<file path="src/rtl/memory_port_pkg.sv">
// memory_port_pkg
//    Shared encodings for the instruction-fetch / memory-stage SRAM arbiter:
//    memory-stage command codes, arbiter FSM states, port-owner codes and the
//    default SRAM access length.
package memory_port_pkg;

   // Memory-stage command on mem_ctrl; MEM_RSVD behaves exactly like MEM_IDLE.
   typedef enum logic [1:0] {
      MEM_IDLE  = 2'b00,
      MEM_READ  = 2'b01,
      MEM_WRITE = 2'b10,
      MEM_RSVD  = 2'b11
   } memCtrlT;

   typedef enum logic [1:0] {
      IDLE   = 2'b00,
      ACCESS = 2'b01,
      DONE   = 2'b10
   } arbStateT;

   typedef enum logic {
      OWNER_IF  = 1'b0,
      OWNER_MEM = 1'b1
   } ownerT;

   // Cycles the SRAM strobes stay active per access (legal range 1..15).
   localparam int ACCESS_CYCLES_DEFAULT = 2;

   // Timer width covers the largest legal load value (15 - 1).
   localparam int TIMER_W = 4;

endpackage

</file>
<file path="src/rtl/sram_access_timer.sv">
// sram_access_timer
//    Loadable down-counter that paces one SRAM access. The count stops at
//    zero, and terminal is high whenever the count is zero.
// Ports:
//    clock      in  system clock
//    reset      in  asynchronous active-low reset (count clears to 0)
//    load       in  load loadValue this cycle (has priority over decrement)
//    loadValue  in  value to load
//    decrement  in  count down by one this cycle (saturates at 0)
//    terminal   out count is zero
module sram_access_timer #(
   parameter int WIDTH = 4
) (
   input  logic             clock,
   input  logic             reset,
   input  logic             load,
   input  logic [WIDTH-1:0] loadValue,
   input  logic             decrement,
   output logic             terminal
);

   logic [WIDTH-1:0] countReg;

   always_ff @(posedge clock or negedge reset) begin
      if (!reset) begin
         countReg <= '0;
      end else if (load) begin
         countReg <= loadValue;
      end else if (decrement && (countReg != '0)) begin
         countReg <= countReg - 1'b1;
      end
   end

   assign terminal = (countReg == '0);

endmodule

</file>
<file path="src/rtl/memory_port_arbiter.sv">
// memory_port_arbiter
//    Shares one external asynchronous SRAM between instruction fetch
//    (read-only) and the memory-access stage (read/write). Each access runs
//    IDLE -> ACCESS (ACCESS_CYCLES cycles with strobes active) -> DONE (one
//    cycle: strobes released, address/data still held, ready pulse).
//    Contention is resolved round-robin against the last completed owner.
// Ports:
//    clock, reset               clock, asynchronous active-low reset
//    if_req/if_addr             fetch read request (level) and address
//    if_rdata/if_ready          registered fetch data, one-cycle done pulse
//    mem_ctrl/mem_addr/mem_wdata memory-stage command, address, store data
//    mem_rdata/mem_ready        registered load data, one-cycle done pulse
//    stall                      pipeline stall while any request is open
//    sram_addr/sram_wdata       SRAM address and write data (registered)
//    sram_rdata                 SRAM read data
//    sram_ce_n/oe_n/we_n        active-low SRAM strobes (registered)
module memory_port_arbiter
   import memory_port_pkg::*;
#(
   parameter int ADDR_W        = 16,
   parameter int DATA_W        = 16,
   parameter int ACCESS_CYCLES = ACCESS_CYCLES_DEFAULT
) (
   input  logic              clock,
   input  logic              reset,
   input  logic              if_req,
   input  logic [ADDR_W-1:0] if_addr,
   output logic [DATA_W-1:0] if_rdata,
   output logic              if_ready,
   input  logic [1:0]        mem_ctrl,
   input  logic [ADDR_W-1:0] mem_addr,
   input  logic [DATA_W-1:0] mem_wdata,
   output logic [DATA_W-1:0] mem_rdata,
   output logic              mem_ready,
   output logic              stall,
   output logic [ADDR_W-1:0] sram_addr,
   output logic [DATA_W-1:0] sram_wdata,
   input  logic [DATA_W-1:0] sram_rdata,
   output logic              sram_ce_n,
   output logic              sram_oe_n,
   output logic              sram_we_n
);

   localparam logic [TIMER_W-1:0] TIMER_LOAD = TIMER_W'(ACCESS_CYCLES - 1);

   arbStateT stateReg;
   ownerT    ownerReg;
   ownerT    lastGrantReg;
   logic     writeReg;

   logic memReq;
   logic memWrite;
   logic grantIf;
   logic grantMem;
   logic timerDone;

   // The reserved code is neither a request nor a stall source.
   assign memReq   = (mem_ctrl == MEM_READ) || (mem_ctrl == MEM_WRITE);
   assign memWrite = (mem_ctrl == MEM_WRITE);

   assign stall = (if_req & ~if_ready) | (memReq & ~mem_ready);

   // Requests are only looked at in IDLE; on a tie the port that did not
   // own the previous access wins.
   always_comb begin
      grantIf  = 1'b0;
      grantMem = 1'b0;
      if (stateReg == IDLE) begin
         if (if_req && memReq) begin
            if (lastGrantReg == OWNER_MEM) grantIf  = 1'b1;
            else                           grantMem = 1'b1;
         end else if (if_req) begin
            grantIf = 1'b1;
         end else if (memReq) begin
            grantMem = 1'b1;
         end
      end
   end

   sram_access_timer #(
      .WIDTH(TIMER_W)
   ) accessTimer (
      .clock     (clock),
      .reset     (reset),
      .load      (grantIf | grantMem),
      .loadValue (TIMER_LOAD),
      .decrement (stateReg == ACCESS),
      .terminal  (timerDone)
   );

   // Strobes are set on the grant edge so they are active for exactly the
   // ACCESS cycles; read data is captured on the last ACCESS edge while
   // sram_oe_n is still low.
   always_ff @(posedge clock or negedge reset) begin
      if (!reset) begin
         stateReg     <= IDLE;
         ownerReg     <= OWNER_IF;
         lastGrantReg <= OWNER_MEM;
         writeReg     <= 1'b0;
         if_rdata     <= '0;
         if_ready     <= 1'b0;
         mem_rdata    <= '0;
         mem_ready    <= 1'b0;
         sram_addr    <= '0;
         sram_wdata   <= '0;
         sram_ce_n    <= 1'b1;
         sram_oe_n    <= 1'b1;
         sram_we_n    <= 1'b1;
      end else begin
         case (stateReg)
            IDLE: begin
               if (grantIf) begin
                  ownerReg  <= OWNER_IF;
                  writeReg  <= 1'b0;
                  sram_addr <= if_addr;
                  sram_ce_n <= 1'b0;
                  sram_oe_n <= 1'b0;
                  sram_we_n <= 1'b1;
                  stateReg  <= ACCESS;
               end else if (grantMem) begin
                  ownerReg   <= OWNER_MEM;
                  writeReg   <= memWrite;
                  sram_addr  <= mem_addr;
                  sram_wdata <= mem_wdata;
                  sram_ce_n  <= 1'b0;
                  sram_oe_n  <= memWrite;
                  sram_we_n  <= ~memWrite;
                  stateReg   <= ACCESS;
               end
            end
            ACCESS: begin
               if (timerDone) begin
                  sram_ce_n <= 1'b1;
                  sram_oe_n <= 1'b1;
                  sram_we_n <= 1'b1;
                  if (ownerReg == OWNER_IF) begin
                     if_rdata <= sram_rdata;
                     if_ready <= 1'b1;
                  end else begin
                     if (!writeReg) mem_rdata <= sram_rdata;
                     mem_ready <= 1'b1;
                  end
                  stateReg <= DONE;
               end
            end
            DONE: begin
               if_ready     <= 1'b0;
               mem_ready    <= 1'b0;
               lastGrantReg <= ownerReg;
               stateReg     <= IDLE;
            end
            default: begin
               stateReg <= IDLE;
            end
         endcase
      end
   end

endmodule

</file>
<file path="config.mk">
export PLATFORM = ihp-sg13g2
export DESIGN_NAME = memory_port_arbiter
export DESIGN_NICKNAME = d
export VERILOG_FILES = /design/src/rtl/memory_port_pkg.sv /design/src/rtl/sram_access_timer.sv /design/src/rtl/memory_port_arbiter.sv
export SDC_FILE = /design/constraint.sdc
export NUM_CORES = 1
export LEC_CHECK = 0
export BUFFER_PORTS_ARGS = -buffer_cell sg13g2_buf_4
export CAP_MARGIN = 20
export CORE_MARGIN = 25
export CORE_UTILIZATION = 40
export DETAILED_ROUTE_END_ITERATION = 8
export PLACE_DENSITY = 0.68
export SLEW_MARGIN = 10
export SYNTH_ARGS = -nofsm -noshare
export SYNTH_HDL_FRONTEND = slang
export SYNTH_HIERARCHICAL = 1
export SYNTH_SLANG_ARGS = --single-unit
</file>
<file path="constraint.sdc">
create_clock -name clock -period 2 [get_ports clock]
set_clock_uncertainty 0.15 [all_clocks]
set_input_delay 0.3 -clock clock [delete_from_list [all_inputs] [get_ports clock]]
set_output_delay 0.3 -clock clock [all_outputs]
set_load 0.02 [all_outputs]
</file>
==> run metrics <==
status complete, but fails checks; failing checks max-fanout violations; Worst setup startpoint accessTimer/countReg[1]; R2R setup slack between 0.3 and 0.4 ns; Static Leak ~0.44 µW; Critical Path RT around 2.1 ns; vias 2763; critical path arrival ~1.7 ns; WL Metal3 slightly below 7000 µm; # resized after CTS 0; Post-CTS Setup Bufs 0; routed length on Metal4 roughly 200 µm; relative slew slack a little under nine tenths; Synth Cell Area 6190 µm²; insertion delay to the later sink of the worst-skew pair between 0.3 and 0.4 ns; Crit Path Max Fanout 6; Setup Viol. Count Final 0; well tap count 0; cells on worst reg2reg path 6; drt first pass iters 4; I/O pin count approximately 140; Clock Tree Root buf_4; Max Used Layer Metal4; CTS clock-pin slew for the worst setup and hold paths 0.04 ns; Tcrit/Tclk final between 80 and 90%; Setup CP Type register to register; Distinct cells, synth 32; total track usage under 10%; clock buffer depth 2; residual DRC count 0; share of layout cells above drive strength 1 34.0%; first-pass GRT wire length 22100 µm; Initial Util between 40% and 50%; DR WL/cell 29.9 µm; worst min path class input pin to register; RePlAce Congestion 0.581; core area ~15000 µm²; Synth Instances between 200 and 300; Die Span Y ~170 µm; DIE AREA about 30000 µm²; cell row count 32; WHS Endpoint sram_wdata[15]; DR iter-0 viols approximately 150; RR Endpoint mem_rdata[15]; IO Port Bufs 138; synthesized flop and latch total between 70 and 80; Util after Layout between 60% and 70%; syn avg cell area roughly 22 µm²; final net count 575; total CTS buffers 17; final hold vios 0; Worst Hold Depth 2; f_max roughly 0.61 GHz; antenna-violating nets left 0; RSZ-0062 raised after global routing no; wl on Metal2 between 8000 and 9000 µm; Pwr per Cell Area 736 nW/µm²; vias in the first global route between 2000 and 3000; Pins Over Slew Limit 0; Ys Warns 4; clk sink count a little under 80; gr ovfl total 0; CTS tree built; Max Cap Violations 0; CTS H-tree depth 4; Final TNS setup 0 ns; dpl hpwl ~12000 µm; max-fanout violation count 1; Critical R2R Launch accessTimer/countReg[1]; diode count 0; Die X approximately 170 µm; nature of the critical path endpoint register; largest net degree at the start of global routing 17; Vias/cell around 5.5; post-detailed-routing wire length 15200 µm; maximum vdd drop ~9 mV; register area share after synthesis 61.8%; CP Launch Type register; Worst-Margin Slew between 0.3 and 0.4 ns; Tmin final around 1.6 ns; Layout area overhead 53.2%; hold path startpoint mem_wdata[15]; initial antenna violation count 0
per-stage QoR:
| stage | worst slack, ns | instances | total power (µW) | hold slack, ns | cell area, µm² |
|---|---|---|---|---|---|
| after floorplan | 0.556 | 284 | 4740 | 0.121 | 6200 |
| after global placement | 0.436 | 441 | 5910 | 0.149 | 8320 |
| after detailed placement | 0.382 | 441 | 5950 | 0.148 | 8320 |
| after CTS | 0.370 | 483 | 7010 | 0.000619 | 9100 |
| after global routing | 0.270 | 506 | 7310 | 0.000515 | 9470 |
| final | 0.372 | 506 | 6970 | 0.0184 | 9470 |
flip-flops by register name (all words and copies together), names as in the netlist:
signal,count
if_rdata,16
mem_rdata,16
sram_addr,16
sram_wdata,16
accessTimer/countReg,4
stateReg,2
if_ready,1
lastGrantReg,1
mem_ready,1
ownerReg,1
sram_ce_n,1
sram_oe_n,1
sram_we_n,1
writeReg,1
synthesized netlist by cell type:
library cell | instances | share of area (%)
or3_2 | 1 | 0.23
nor4_2 | 1 | 0.35
nand2_1 | 5 | 0.59
and2_1 | 1 | 0.15
o21ai_1 | 25 | 3.7
or2_1 | 1 | 0.15
buf_8 | 2 | 0.76
xor2_1 | 1 | 0.23
nor3_1 | 3 | 0.44
buf_2 | 4 | 0.59
dfrbpq_1 | 78 | 62
nor2_1 | 5 | 0.59
mux2_1 | 43 | 13
nor2_2 | 1 | 0.18
nor2b_1 | 17 | 2.5
and4_1 | 1 | 0.23
nor3_2 | 1 | 0.26
nand2b_2 | 1 | 0.23
nand2b_1 | 6 | 0.88
nand4_1 | 1 | 0.18
tielo | 1 | 0.12
inv_1 | 25 | 2.2
xnor2_1 | 1 | 0.23
nand2_2 | 1 | 0.18
a21oi_1 | 4 | 0.59
tiehi | 1 | 0.12
a22oi_1 | 17 | 3.0
nor2b_2 | 1 | 0.21
nand3_1 | 3 | 0.44
mux2_2 | 6 | 1.9
buf_1 | 6 | 0.70
a21o_1 | 18 | 3.7
area by class of cell:
cell class | count | area [µm²]
fill | 698 | 5510
sequential | 78 | 3820
timing repair buffer | 215 | 3000
multi-input combinational | 165 | 2090
clock buffer | 17 | 392
inverter | 25 | 136
tie | 4 | 29.0
clock inverter | 2 | 10.9
worst max-delay path, cell delays in order (launching register included):
cell and delay (ns):
dfrbpq_1 0.22, nor4_2 0.20, nor2b_2 0.17, nand2_2 0.11, nor3_2 0.21, buf_1 0.23, mux2_2 0.22
layer usage:
layer | global-route usage [%] | up-vias
Metal1 | - | 1489
Metal2 | 16.4 | 1239
Metal3 | 10.5 | 35
Metal4 | 0 | 0
Metal5 | 0 | -
report_power, final:
part	total [µW]	internal [µW]	switching [µW]
clock network	1010	605	403
registers	3490	3160	326
logic	2480	1390	1080
total	6970	5160	1810
timing repair:
item / in CTS / in global routing
setup endpoints to repair: 0 / 0
hold buffers: 23 / 23
hold endpoints to repair: 23 / 33
cell usage in the layout (no fill, tap or decap), types with 2 or more instances in the layout:
master / Yosys / layout
a21o_1: 18 / 18
buf_2: 4 / 2
dlygate4sd3_1: 0 / 46
nor3_1: 3 / 3
nor2_1: 5 / 5
buf_1: 6 / 27
o21ai_1: 25 / 25
buf_4: 0 / 141
dfrbpq_1: 78 / 78
nand2b_1: 6 / 6
inv_1: 25 / 27
buf_8: 2 / 16
nand2_1: 5 / 5
mux2_2: 6 / 6
tielo: 1 / 3
nor2b_1: 17 / 17
a21oi_1: 4 / 4
mux2_1: 43 / 43
nand3_1: 3 / 3
a22oi_1: 17 / 17
worst max-delay path by stage:
stage / endpoint / slack [ns]
after global placement: mem_rdata[15] / 0.44
final: mem_rdata[15] / 0.37
after detailed placement: mem_rdata[15] / 0.38
after global routing: mem_rdata[15] / 0.27
after CTS: mem_rdata[15] / 0.37
after floorplan: mem_rdata[10] / 0.56
cells by family after synthesis:
family	count (synthesis)	share of synthesized area, %
buf+inv	37	4.25
mux	49	14.6
other cells	2	0.235
xor+xnor	2	0.469
flops	78	61.8
simple gates	50	7.77
compound gates	64	10.9
Power figures use the tool's default switching activity.
